File: src/rtl/mem_arbiter.sv
// Two-port (fetch / data) arbiter in front of a single fixed-latency memory.
// Contention goes to data unless ARB_ROUND_ROBIN_EN is defined, which alternates winners.
module mem_arbiter #(
    parameter int WAIT_CYCLES = 2,
    parameter int AW          = 32
) (
    input  logic          clk,
    input  logic          rst,
    input  logic          if_req,
    input  logic [AW-1:0] if_addr,
    output logic          if_gnt,
    output logic [AW-1:0] if_rdata,
    output logic          if_ack,
    input  logic          dm_req,
    input  logic          dm_we,
    input  logic [AW-1:0] dm_addr,
    input  logic [AW-1:0] dm_wdata,
    output logic          dm_gnt,
    output logic [AW-1:0] dm_rdata,
    output logic          dm_ack,
    output logic          mem_en,
    output logic          mem_we,
    output logic [AW-1:0] mem_addr,
    output logic [AW-1:0] mem_wdata,
    input  logic [AW-1:0] mem_rdata,
    output logic          busy
);

    typedef enum logic [1:0] {
        IDLE   = 2'd0,
        ACCESS = 2'd1,
        DONE   = 2'd2
    } state_t;

    localparam logic [3:0] LAST_COUNT = 4'(WAIT_CYCLES);

    state_t     state_reg;
    logic [3:0] cnt_reg;
    logic       owner_dm_reg;
    logic       win_dm;

`ifdef ARB_ROUND_ROBIN_EN
    // last_dm_reg = 1 when the data port received the most recent grant
    logic last_dm_reg;
    assign win_dm = dm_req && (!if_req || !last_dm_reg);
`else
    assign win_dm = dm_req;
`endif

    always_ff @(posedge clk) begin
        if (rst) begin
            state_reg    <= IDLE;
            cnt_reg      <= 4'd0;
            owner_dm_reg <= 1'b0;
            if_gnt       <= 1'b0;
            dm_gnt       <= 1'b0;
            if_ack       <= 1'b0;
            dm_ack       <= 1'b0;
            mem_en       <= 1'b0;
            mem_we       <= 1'b0;
            busy         <= 1'b0;
            if_rdata     <= '0;
            dm_rdata     <= '0;
            mem_addr     <= '0;
            mem_wdata    <= '0;
`ifdef ARB_ROUND_ROBIN_EN
            last_dm_reg  <= 1'b0;
`endif
        end else begin
            case (state_reg)
                IDLE: begin
                    if (if_req || dm_req) begin
                        owner_dm_reg <= win_dm;
                        mem_addr     <= win_dm ? dm_addr : if_addr;
                        mem_wdata    <= win_dm ? dm_wdata : '0;
                        mem_we       <= win_dm && dm_we;
                        mem_en       <= 1'b1;
                        if_gnt       <= !win_dm;
                        dm_gnt       <= win_dm;
                        busy         <= 1'b1;
                        cnt_reg      <= 4'd0;
                        state_reg    <= ACCESS;
`ifdef ARB_ROUND_ROBIN_EN
                        last_dm_reg  <= win_dm;
`endif
                    end
                end
                ACCESS: begin
                    if (cnt_reg == LAST_COUNT) begin
                        // Stores complete with an ack but leave the load data register alone
                        if (owner_dm_reg) begin
                            if (!mem_we) begin
                                dm_rdata <= mem_rdata;
                            end
                            dm_ack <= 1'b1;
                        end else begin
                            if_rdata <= mem_rdata;
                            if_ack   <= 1'b1;
                        end
                        mem_en    <= 1'b0;
                        mem_we    <= 1'b0;
                        state_reg <= DONE;
                    end else begin
                        cnt_reg <= cnt_reg + 4'd1;
                    end
                end
                DONE: begin
                    if_ack    <= 1'b0;
                    dm_ack    <= 1'b0;
                    if_gnt    <= 1'b0;
                    dm_gnt    <= 1'b0;
                    busy      <= 1'b0;
                    state_reg <= IDLE;
                end
                default: begin
                    state_reg <= IDLE;
                end
            endcase
        end
    end

endmodule

File: config.mk
export PLATFORM = ihp-sg13g2
export DESIGN_NAME = mem_arbiter
export DESIGN_NICKNAME = d
export VERILOG_FILES = /design/src/rtl/mem_arbiter.sv
export SDC_FILE = /design/constraint.sdc
export NUM_CORES = 1
export LEC_CHECK = 0
export BUFFER_PORTS_ARGS = -buffer_cell sg13g2_buf_4
export CORE_MARGIN = 24
export CORE_UTILIZATION = 40
export CTS_CLUSTER_SIZE = 4
export DETAILED_ROUTE_END_ITERATION = 16
export PLACE_DENSITY = 0.74
export RECOVER_POWER = 50
export SETUP_SLACK_MARGIN = 0.2
export SYNTH_ARGS = -nofsm -noshare
export SYNTH_HDL_FRONTEND = slang
export SYNTH_SLANG_ARGS = --single-unit
export TNS_END_PERCENT = 1
File: constraint.sdc
create_clock -name clk -period 1.7 [get_ports clk]
set_clock_uncertainty 0.2 [all_clocks]
set_input_delay 0.17 -clock clk [delete_from_list [all_inputs] [get_ports clk]]
set_output_delay 0.17 -clock clk [all_outputs]
set_load 0.1 [all_outputs]
# Word-level counts from Yosys, hierarchy flattened
# Cells that the tools add are included.
[totals]
reg_bits = 142
inputBits = 133
output_inout_bits = 135
wordCells = 65
[classes]
n_addsub = 1
n_eq_ne = 8
mux = 24
n_bitwise = 2
reduce_logical = 16
[op_table]
columns = ["cell", "n"]
rows = [
  ["32-bit two-way mux", 2],
  ["3-bit AND reduction", 5],
  ["1-bit one-hot mux with 2 select lines", 7],
  ["2-bit inequality test (second input constant)", 5],
  ["1-bit two-way mux", 9],
  ["4-bit two-way mux", 2],
  ["4-bit one-hot mux with 2 select lines", 1],
  ["2-bit AND reduction", 3],
  ["2-bit nonzero test", 3],
  ["4-bit by 1-bit adder with 4-bit output (second input constant)", 1],
  ["4-bit by 2-bit == test with 1-bit output (second input constant)", 1],
  ["2-bit two-way mux", 2],
  ["2-bit one-hot mux with 2 select lines", 1],
  ["4-bit AND reduction", 1],
  ["2-bit by 1-bit == test with 1-bit output (second input constant)", 1],
  ["2-bit == test (second input constant)", 1],
  ["2-bit zero test", 1],
  ["1-bit NOT", 2],
  ["1-bit logical AND", 1],
  ["1-bit zero test", 1],
  ["1-bit logical OR", 1],
]

# Logic depth before layout (Yosys ltp)
# Gate-level depths: netlist (run 1).
[depth]
ltp_word = 3
mapped_depth = 8
mapped_depth_nobuf = 4

# Worst setup path before layout (run 1)
# OpenSTA, ideal clock, no wires.
[synth_timing]
kind = "register to register"
from = "reg mem_we"
to = "reg dm_rdata[0]"
setup_ns = 0.129
t_arrival_ns = 0.985
required_time_ns = 1.371
setup_slack_ns = 0.386
path_stages_with_launch = 7
n_path_buf = 2
period_less_slack_ns = 1.314
path_cell_list = "dfrbpq_1 > nor2b_1 > and4_1 > buf_4 > buf_8 > nand2_1 > a21oi_1"
[synth_via]
elab_chain_cells = 2
[synth_rtl]
columns = ["element", "line_no", "source"]
rows = [
  ["from (decl)", "22", "output logic mem_we,"],
  ["from (signal assigned)", "76", "mem_we <= win_dm && dm_we;"],
  ["1-bit NOT (no line)", "-", ""],
  ["4-bit AND reduction (no line)", "-", ""],
  ["to (signal assigned)", "93", "dm_rdata <= mem_rdata;"],
  ["to (decl)", "19", "output logic [AW-1:0] dm_rdata,"],
]
# Every way passes these cells.
# A chain may end at the register's enable or synchronous reset.

# Worst setup path in the final report (run 1)
[layout_timing]
from = "reg state_reg[0]"
to = "reg dm_rdata[23]"
[layout_via]
elab_chain_cells = 2
[layout_rtl]
columns = ["element", "line_no", "source"]
rows = [
  ["from (decl)", "37", "state_t state_reg;"],
  ["from (signal assigned)", "52", "state_reg <= IDLE;"],
  ["from (signal assigned)", "82", "state_reg <= ACCESS;"],
  ["from (signal assigned)", "102", "state_reg <= DONE;"],
  ["2-bit by 1-bit == test with 1-bit output", "70", "case (state_reg)"],
  ["4-bit AND reduction (no line)", "-", ""],
]
# Every way passes these cells.

==> results of run 1 <==
[area by class of cell]
class	instances	area, um^2
fill	1189	8250
sequential	142	6960
timing repair buffer	473	5720
multi-input combinational	380	3570
clock buffer	49	1500
tie	142	1030
inverter	36	196
clock inverter	14	76.2
[worst max path at each step]
stage / from / end / depth (start not counted)
final: state_reg[0] / dm_rdata[23] / 7
after global routing: state_reg[0] / dm_rdata[31] / 7
after CTS: state_reg[0] / dm_rdata[27] / 6
after detailed placement: cnt_reg[1] / dm_rdata[23] / 6
after global placement: cnt_reg[1] / dm_rdata[25] / 6
after floorplan: mem_we / dm_rdata[0] / 6
[cell families (layout without fill, tap and decap cells)]
kind of cell / after synthesis / after routing / synth area share
buf+inv: 83 / 572 / 0.0689
compound gates: 142 / 142 / 0.139
simple gates: 235 / 235 / 0.172
other cells: 1 / 142 / 0.000642
xor+xnor: 3 / 3 / 0.00385
flops: 142 / 142 / 0.615
[layout by cell type (no fill, tap or decap), types with 5 or more instances in the layout]
master | synthesis | layout
inv_1 | 36 | 50
buf_2 | 16 | 10
a21oi_1 | 43 | 43
buf_16 | 1 | 16
dfrbpq_1 | 142 | 142
tiehi | 1 | 142
a21oi_2 | 31 | 31
nand4_1 | 5 | 5
nand3_1 | 6 | 6
buf_8 | 8 | 38
buf_4 | 6 | 133
buf_1 | 16 | 190
dlygate4sd3_1 | 0 | 135
nand2_2 | 30 | 30
nand2_1 | 170 | 170
a22oi_1 | 63 | 63
[critical path, cell delays in order (launching register included)]
cell and delay (ns):
dfrbpq_1 0.23, nor2b_1 0.19, nand4_1 0.16, buf_2 0.12, buf_2 0.13, buf_1 0.17, nand2_1 0.07, a21oi_1 0.07
[power by group]
part	switching (uW)	total (uW)	internal [uW]
logic	726	1150	425
registers	59.0	4740	4680
clock network	1230	4040	2810
[cells in the mapped netlist]
library cell,count
nand2_1,170
dfrbpq_1,142
a22oi_1,63
a21oi_1,43
inv_1,36
a21oi_2,31
nand2_2,30
buf_1,16
buf_2,16
buf_8,8
buf_4,6
nand3_1,6
nand4_1,5
nor2b_1,5
o21ai_1,4
nand3b_1,3
nor2_1,3
xnor2_1,3
and2_1,2
nand2b_2,2
nor4_2,2
or2_1,2
a21o_1,1
and3_1,1
and4_1,1
buf_16,1
nor2_2,1
nor3_1,1
or4_2,1
tiehi,1
[routing by layer]
metal   track usage  share of wire
Metal5            0              0
Metal4       0.0120          0.058
Metal3        0.163           0.44
Metal2        0.261           0.50
[timing repair]
| action | 4_1_cts | 5_1_grt |
|---|---|---|
| endpoints found under the setup margin | 0 | 47 |
| hold buffers | 135 | 0 |
| gates resized for setup | 0 | 3 |
| setup buffers | 0 | 6 |
| hold endpoints to repair | 139 | 0 |
[metrics by stage]
step | setup slack, ns | util | instance area (um^2)
final | 0.228 | 0.698 | 19100
after global routing | 0.111 | 0.698 | 19100
after CTS | 0.203 | 0.732 | 20000
after detailed placement | 0.209 | 0.593 | 16200
after global placement | 0.211 | 0.593 | 16200
after floorplan | 0.386 | - | 12300
==> key figures, run 1 <==
Final layout
  – Layout area overhead: 68.5%
  – Fin cells: 1,236
  – Share of layout cells above drive strength 1: 0.215
  – Ant. Diodes: 0
  – Nets: roughly 1,400

Routing
  – Via/cell ratio: 5.35
  – Wire length on Metal4: 2190 um
  – Routed WL: 37,600 um
  – Metal2 WL: 18,900 um
  – Vias: about 6,600
  – Post-DR wirelength/cell: a little over 30 um
  – Final ANT Viol Nets: 0
  – First drt pass iteration count: 4
  – Drt first-iter violations: approximately 400
  – DRC viols: 0
  – Metal3 wire len: 16,500 um

Yosys
  – Ys Warns: 1
  – Synthesis-stage register bit count: 142
  – Yosys top cell area share: 0.615
  – Syn Inst Count: between 600 and 700
  – Synthesized area per cell: 18.7 um^2
  – Synth area leader: dfrbpq_1
  – Synth cell types: 30
  – Synth Cell Area: 0.0113 mm^2
  – Register area share after synthesis: 0.615
  – Top cells by area, synth: dfrbpq_1, nand2_1, a22oi_1

Critical path
  – Critical Path Source Type: register
  – Crit-path max FO: 8
  – R2r endpoint: dm_rdata[23]
  – Worst EP arrival: ~1.5 ns
  – Reg2Reg Depth: 7
  – Reg2Reg Setup Slack: 0.23 ns
  – RR Startpoint: state_reg[0]
  – Setup CP Type: register to register
  – Crit. End Element: register
  – Req. time, crit path: 1.74 ns

Timing
  – RSZ-0062 raised after global routing: true
  – Minimum clock period after layout: around 1.5 ns
  – Worst hold slack: approximately 0.094 ns
  – Pins Over Slew Limit: 0
  – Slew @ Worst Pin: roughly 0.48 ns
  – Relative slew slack: 0.810
  – Setup violators final: 0
  – Max-fanout violation count: 1
  – Setup TNS: 0 ns
  – Endpoints failing hold: 0
  – Final period util: 0.866
  – Fmax achieved: a little under 0.7 GHz

Worst hold path
  – Hold WC Path Type: register to register
  – Hold Path End: dm_rdata[25]
  – Hold Crit Start: dm_rdata[25]
  – Hold path depth: 2

CTS
  – H-tree levels: 5
  – Max Root-Sink Buffers: 3
  – Worst skew pair latency: 0.37 ns
  – CTS Buf Count: 49
  – CTS tree: done
  – Clk pin slew, worst setup/hold paths: approximately 0.030 ns
  – CTS root buffer: buf_8
  – Sink Count: 142

Die
  – # IOs: 268
  – Die width: 216 um
  – Die Area: between 0.04 and 0.05 mm^2
  – N_taps: 0
  – Rows: 43
  – Core area: around 0.027 mm^2
  – Starting Density: 0.414
  – Die Y: 216 um

Power
  – Total chip power: between 9000 and 10,000 uW
  – Maximum vdd drop: approximately 8500 uV
  – Leak: roughly 0.7 uW
  – PwrDens: roughly 520 mW/mm^2

GRT
  – Largest net degree at the start of global routing: 17
  – Initial antenna violation count: 0
  – First-pass GRT wire length: about 55,000 um
  – Total grt overflow: 0
  – Vias in the first global route: 6,957
  – Overall routing resource usage: 0.106

Status
  – Failing checks: max-fanout violations
  – Status: finished, violations left

Placed design
  – Final HPWL DP: approximately 25,000 um
  – IO Port Bufs: 267
  – Placed cell count: 1,032
  – Final GP Congestion: 0.598

Run
  – Max Cap Viol: 0
Note: power is estimated with default switching activity, not from simulation.
==> run 2, diff against run 1 <==
--- a/config.mk
+++ b/config.mk
@@ -6,7 +6,7 @@
 export NUM_CORES = 1
 export LEC_CHECK = 0
 export BUFFER_PORTS_ARGS = -buffer_cell sg13g2_buf_4
-export CORE_MARGIN = 24
+export CORE_MARGIN = 25
 export CORE_UTILIZATION = 40
 export CTS_CLUSTER_SIZE = 4
 export DETAILED_ROUTE_END_ITERATION = 16
==> run 2 against run 1 <==
- cell count is 0.57% lower
- largest cell class unchanged
- sequential cell count unchanged
- total power about the same
- register-to-register slack about the same
- hold slack worse by 0.00069 ns
- the run still ends with max-fanout violations unresolved
- highest routed layer unchanged
- clock power about the same
- first-iteration DRC count fell by 1.7%
- non-clock buffer count shrank 7
==> key figures, run 2 (synthesis results as in run 1) <==
Routing
  – Post-DR wirelength/cell: 30.2 um (-0.58%)
  – Drt first-iter violations: 402 (-1.7%)
  – Vias: 6,502 (-1.6%)
  – First drt pass iteration count: 5 (+1)
  – DRC viols: 0 (unchanged)
  – Routed WL: 37,200 um (-1.1%)
  – Metal3 wire len: 16,700 um (+1.3%)
  – Wire length on Metal4: 2290 um (+4.8%)
  – Metal2 WL: 18,200 um (-4.0%)
  – Via/cell ratio: 5.29 (-1.1%)
  – Final ANT Viol Nets: 0 (unchanged)

Critical path
  – Crit-path max FO: 8 (unchanged)
  – Setup CP Type: input port to register
  – Crit path buffers/inverters: 3 (unchanged)
  – Reg2Reg Setup Slack: 0.24 ns (about the same)
  – Most used cell, CP: buf_1
  – Kind of cell adding the most delay to the critical path: buffers and inverters
  – Req. time, crit path: 1.75 ns (about the same)
  – R2r endpoint: mem_addr[27]
  – Reg2Reg Depth: 6 (-1)
  – Crit. End Element: register
  – Slowest CP cell: dlygate4sd3_1
  – Worst EP arrival: 1.55 ns (+0.04 ns)
  – CP cell instances: dlygate4sd3_1 > buf_1 > nor2_1 > and3_2 > buf_1 > a22oi_1 > nand2_1
  – RR Startpoint: state_reg[0]
  – CP max stage delay: 0.38 ns (+0.15 ns)
  – Critical Path Source Type: input port

CTS
  – Clk pin slew, worst setup/hold paths: 0.03 ns (about the same)
  – Worst skew pair latency: 0.37 ns (about the same)
  – Setup bufs post-CTS: 0 (unchanged)
  – CTS root buffer: buf_8
  – H-tree levels: 5 (unchanged)
  – CTS tree: done
  – CTS Buf Count: 49 (unchanged)
  – Sink Count: 142 (unchanged)
  – Max Root-Sink Buffers: 3 (unchanged)

Timing
  – Slew @ Worst Pin: 0.479 ns (+0.00229 ns)
  – RSZ-0062 raised after global routing: true
  – Setup violators final: 0 (unchanged)
  – Pins Over Slew Limit: 0 (unchanged)
  – Final period util: 0.883 (+0.0166)
  – Setup TNS: 0 ns (unchanged)
  – Relative slew slack: 0.809 (-0.000914)
  – Endpoints failing hold: 0 (unchanged)
  – Max-fanout violation count: 1 (unchanged)
  – Fmax achieved: 0.666 GHz (-1.9%)
  – Minimum clock period after layout: 1.50 ns (+0.0282 ns)

Power
  – Leak: 0.734 uW (+4.8%)
  – Total chip power: 9940 uW (about the same)
  – Maximum vdd drop: 17,100 uV (+100%)
  – PwrDens: 523 mW/mm^2 (+0.29%)

Die
  – Core area: 0.0279 mm^2 (+2.0%)
  – # IOs: 268 (unchanged)
  – N_taps: 0 (unchanged)
  – Die width: 218 um (+0.93%)
  – Rows: 44 (+2.3%)
  – Die Y: 218 um (+0.93%)
  – Die Area: 0.0476 mm^2 (+1.9%)
  – Starting Density: 0.406 (-0.00825)

GRT
  – Vias in the first global route: 6,928 (-0.42%)
  – Grt Metal2 use: 0.245 (-0.0155)
  – First-pass GRT wire length: 53,500 um (-2.9%)
  – Overall routing resource usage: 0.103 (-0.00330)
  – Total grt overflow: 0 (unchanged)
  – Largest net degree at the start of global routing: 17 (unchanged)
  – Initial antenna violation count: 0 (unchanged)
  – Busiest layer in global routing: Metal2
  – Metal4 usage: 0.0142 (+0.00216)
  – Metal3 usage: 0.162 (-0.00108)

Run
  – Max Cap Viol: 0 (unchanged)

Status
  – Status: finished, violations left
  – Failing checks: max-fanout violations

Final layout
  – Area taken by multi-input logic gates: 0.00357 mm^2 (about the same)
  – Ant. Diodes: 0 (unchanged)
  – Commonest non-fill, non-tap cell in the layout: buf_1
  – Filler cells: 1,250 (+5.1%)
  – Most frequent cells in the layout: buf_1, nand2_1, dfrbpq_1, tiehi, dlygate4sd3_1
  – Layout area overhead: 68.1%
  – Register area: 0.00696 mm^2 (unchanged)
  – Share of layout cells above drive strength 1: 0.219 (+0.00367)
  – Nets: 1,350 (-0.52%)

Placed design
  – Final HPWL DP: 24,900 um (-1.5%)
  – Final GP Congestion: 0.601 (+0.48%)
  – IO Port Bufs: 267 (unchanged)

Worst hold path
  – Hold Path End: busy
  – Hold path depth: 2 (unchanged)
  – Hold Crit Start: busy
  – Hold WC Path Type: register to register
[run 2: layout make-up]
| type | instances | area share |
|---|---|---|
| Clock buffer | 49 | 0.0791 |
| Clock inverter | 14 | 0.00401 |
| Inverter | 36 | 0.0103 |
| Multi-Input combinational cell | 380 | 0.188 |
| Sequential cell | 142 | 0.366 |
| Tie cell | 142 | 0.0542 |
| Timing Repair Buffer | 466 | 0.299 |
[run 2: how the worst max path moves through the flow]
stage | startpoint | end | slack [ns] | cells past startpoint
2_1_floorplan | mem_we | dm_rdata[0] | 0.39 | 6
3_3_place_gp | state_reg[0] | dm_rdata[24] | 0.25 | 6
3_5_place_dp | cnt_reg[1] | dm_rdata[26] | 0.25 | 6
4_1_cts | cnt_reg[1] | dm_rdata[12] | 0.22 | 6
5_1_grt | state_reg[0] | mem_wdata[30] | 0.16 | 7
6_report | rst | mem_addr[27] | 0.20 | 7
[run 2: worst min-delay path, stage by stage (launching register included)]
cell	delay [ns]
dfrbpq_1	0.18
a21oi_1	0.05
nor2b_1	0.03
[run 2: through the flow]
| stage | hold slack, ns | instance area (um^2) | utilization | cells | setup slack (ns) |
|---|---|---|---|---|---|
| 5_1_grt | 0.0992 | 19000 | 0.682 | 1229 | 0.159 |
| 3_5_place_dp | 0.0871 | 16200 | 0.581 | 1031 | 0.254 |
| 2_1_floorplan | 0.0635 | 12300 | - | 747 | 0.386 |
| 3_3_place_gp | 0.0787 | 16200 | 0.581 | 1031 | 0.252 |
| 6_report | 0.0930 | 19000 | 0.682 | 1229 | 0.200 |
| 4_1_cts | 0.0953 | 20000 | 0.717 | 1229 | 0.220 |
[run 2: per-layer routing]
metal,vias to the layer above,share of wire
Metal2,3025,0.49
Metal1,3226,-
Metal5,-,0
Metal3,251,0.45
Metal4,0,0.062
[run 2: repair_timing]
action	in CTS	in global routing
endpoints found under the hold margin	139	0
hold buffers	135	0
gates resized for setup	0	8
setup endpoints to repair	0	75
[run 2: power by group]
group	switching, uW	internal, uW	total (uW)
Clock	1230	2810	4040
Sequential	56.7	4680	4740
Combinational	728	425	1150
==> run 3, diff against run 2 <==
==> constraint.sdc (replaced) <==
create_clock -name clk -period 1.8 [get_ports clk]
set_clock_uncertainty 0.2 [all_clocks]
set_input_delay 0.18 -clock clk [delete_from_list [all_inputs] [get_ports clk]]
set_output_delay 0.18 -clock clk [all_outputs]
set_load 0.1 [all_outputs]
==> run 3 against run 2 <==
- the run still ends with max-fanout violations unresolved
- non-clock buffer count increased by 5
- sequential share of layout area decreased by 0.059 points
- sequential cell count unchanged
- cell count increased by 0.41%
- utilization increased by 0.11 points
- critical endpoint unchanged
- largest cell class unchanged
==> key figures, run 3 (synthesis results as in run 1) <==
CTS
  – CTS tree: done
  – Max Root-Sink Buffers: 3 (unchanged)
  – Sink Count: 142 (unchanged)
  – Clk pin slew, worst setup/hold paths: 0.03 ns (about the same)
  – CTS Buf Count: 49 (unchanged)
  – Worst skew pair latency: 0.37 ns (about the same)
  – H-tree levels: 5 (unchanged)
  – CTS root buffer: buf_8

Die
  – # IOs: 268 (unchanged)
  – Die Area: 0.0476 mm^2 (unchanged)
  – Die Y: 218 um (unchanged)
  – Core area: 0.0279 mm^2 (unchanged)
  – Die width: 218 um (unchanged)
  – Starting Density: 0.406 (unchanged)
  – N_taps: 0 (unchanged)
  – Rows: 44 (unchanged)

Routing
  – Drt first-iter violations: 439 (+9.2%)
  – Metal2 WL: 18,500 um (+1.6%)
  – Metal3 wire len: 16,500 um (-0.97%)
  – Vias: 6,520 (+0.28%)
  – Via/cell ratio: 5.28 (-0.13%)
  – Routed WL: 37,100 um (about the same)
  – First drt pass iteration count: 4 (-1)
  – Wire length on Metal4: 2160 um (-5.9%)
  – Final ANT Viol Nets: 0 (unchanged)
  – Post-DR wirelength/cell: 30.1 um (-0.43%)
  – DRC viols: 0 (unchanged)

Placed design
  – Pre-CTS setup slack: 0.317 ns (+0.0633 ns)
  – Final GP Congestion: 0.592 (-1.4%)
  – IO Port Bufs: 267 (unchanged)
  – Final HPWL DP: 25,300 um (+1.8%)

Final layout
  – Most frequent cells in the layout: buf_1, nand2_1, dfrbpq_1, tiehi, dlygate4sd3_1
  – Share of layout cells above drive strength 1: 0.207 (-0.0114)
  – Filler cells: 1,217 (-2.6%)
  – Nets: 1,355 (+0.37%)
  – Ant. Diodes: 0 (unchanged)
  – Layout area overhead: 68.4%
  – Commonest non-fill, non-tap cell in the layout: buf_1

Timing
  – Setup violators final: 0 (unchanged)
  – Setup slack after layout: 0.238 ns (+0.0389 ns)
  – Setup TNS: 0 ns (unchanged)
  – Slew @ Worst Pin: 0.483 ns (+0.00380 ns)
  – Minimum clock period after layout: approximately 1.6 ns
  – Pins Over Slew Limit: 0 (unchanged)
  – Final period util: 0.868
  – Fmax achieved: 0.640 GHz
  – Endpoints failing hold: 0 (unchanged)
  – Max-fanout violation count: 1 (unchanged)
  – RSZ-0062 raised after global routing: true
  – Relative slew slack: 0.807 (-0.00152)

GRT
  – Overall routing resource usage: 0.103 (about the same)
  – Largest net degree at the start of global routing: 17 (unchanged)
  – First-pass GRT wire length: 53,900 um (+0.66%)
  – Total grt overflow: 0 (unchanged)
  – Vias in the first global route: 6,857 (-1.0%)
  – Initial antenna violation count: 0 (unchanged)

Run
  – Max Cap Viol: 0 (unchanged)

Critical path
  – Setup CP Type: input port to register
  – RR Startpoint: state_reg[0]
  – R2r endpoint: mem_addr[1]
  – Crit-path max FO: 7 (-1)
  – Reg2Reg Depth: 6 (unchanged)
  – Reg2Reg Setup Slack: 0.28 ns (+0.04 ns)
  – Crit. End Element: register
  – Req. time, crit path: 1.85 ns (+0.10 ns)
  – Critical Path Source Type: input port
  – Worst EP arrival: 1.61 ns (+0.06 ns)

Worst hold path
  – Hold Crit Start: dm_rdata[3]
  – Hold path depth: 2 (unchanged)
  – Hold Path End: dm_rdata[3]
  – Hold WC Path Type: register to register

Power
  – Leak: 0.738 uW (+0.56%)
  – PwrDens: 493 mW/mm^2 (-5.7%)
  – Maximum vdd drop: 9070 uV (-47%)

Status
  – Failing checks: max-fanout violations
  – Status: finished, violations left
## run 3: critical path: stages
cell and delay (ns):
dlygate4sd3_1 0.37, buf_4 0.11, inv_1 0.05, nor4_2 0.13, buf_2 0.13, buf_4 0.12, nand2_1 0.08, dlygate4sd3_1 0.40
nand2_1 0.04
## run 3: per-stage QoR
stage | power (uW) | utilization | hold WS, ns | area [um^2] | instances
after global routing | 9620 | 0.683 | 0.114 | 19000 | 1234
after global placement | 5420 | 0.578 | 0.0800 | 16100 | 1028
after floorplan | 5050 | - | 0.0735 | 12300 | 747
after detailed placement | 5430 | 0.578 | 0.0914 | 16100 | 1028
after CTS | 9440 | 0.718 | 0.0987 | 20000 | 1233
final | 9380 | 0.683 | 0.0939 | 19000 | 1234
## run 3: worst max path at each step
stage	startpoint	end	slack, ns
2_1_floorplan	mem_we	dm_rdata[0]	0.49
4_1_cts	state_reg[0]	mem_addr[27]	0.25
3_3_place_gp	state_reg[1]	if_rdata[17]	0.37
3_5_place_dp	cnt_reg[1]	dm_rdata[22]	0.32
6_report	dm_req	mem_addr[27]	0.24
5_1_grt	cnt_reg[1]	dm_rdata[22]	0.16
## run 3: routing by layer
metal	GRT usage	part of all wire
Metal4	0.00726	0.058
Metal2	0.251	0.50
Metal5	0	0
Metal3	0.163	0.44
## run 3: power breakdown
part | switching, uW | internal [uW] | total [uW]
Sequential | 52.1 | 4420 | 4480
Combinational | 689 | 399 | 1090
Clock | 1170 | 2660 | 3820
Total | 1910 | 7480 | 9380
## run 3: layout make-up
class / instances / area, um^2 / share of cell area
tie: 142 / 1030 / 0.0541
inverter: 36 / 196 / 0.0103
sequential: 142 / 6960 / 0.365
timing repair buffer: 471 / 5710 / 0.300
clock buffer: 49 / 1500 / 0.0790
clock inverter: 14 / 76.2 / 0.00400
multi-input combinational: 380 / 3570 / 0.187
## run 3: timing repair
item / CTS / global route
endpoints found under the hold margin: 135 / 0
endpoints found under the setup margin: 0 / 18
setup buffers: 0 / 1
hold buffers: 142 / 0
gates resized for setup: 0 / 1
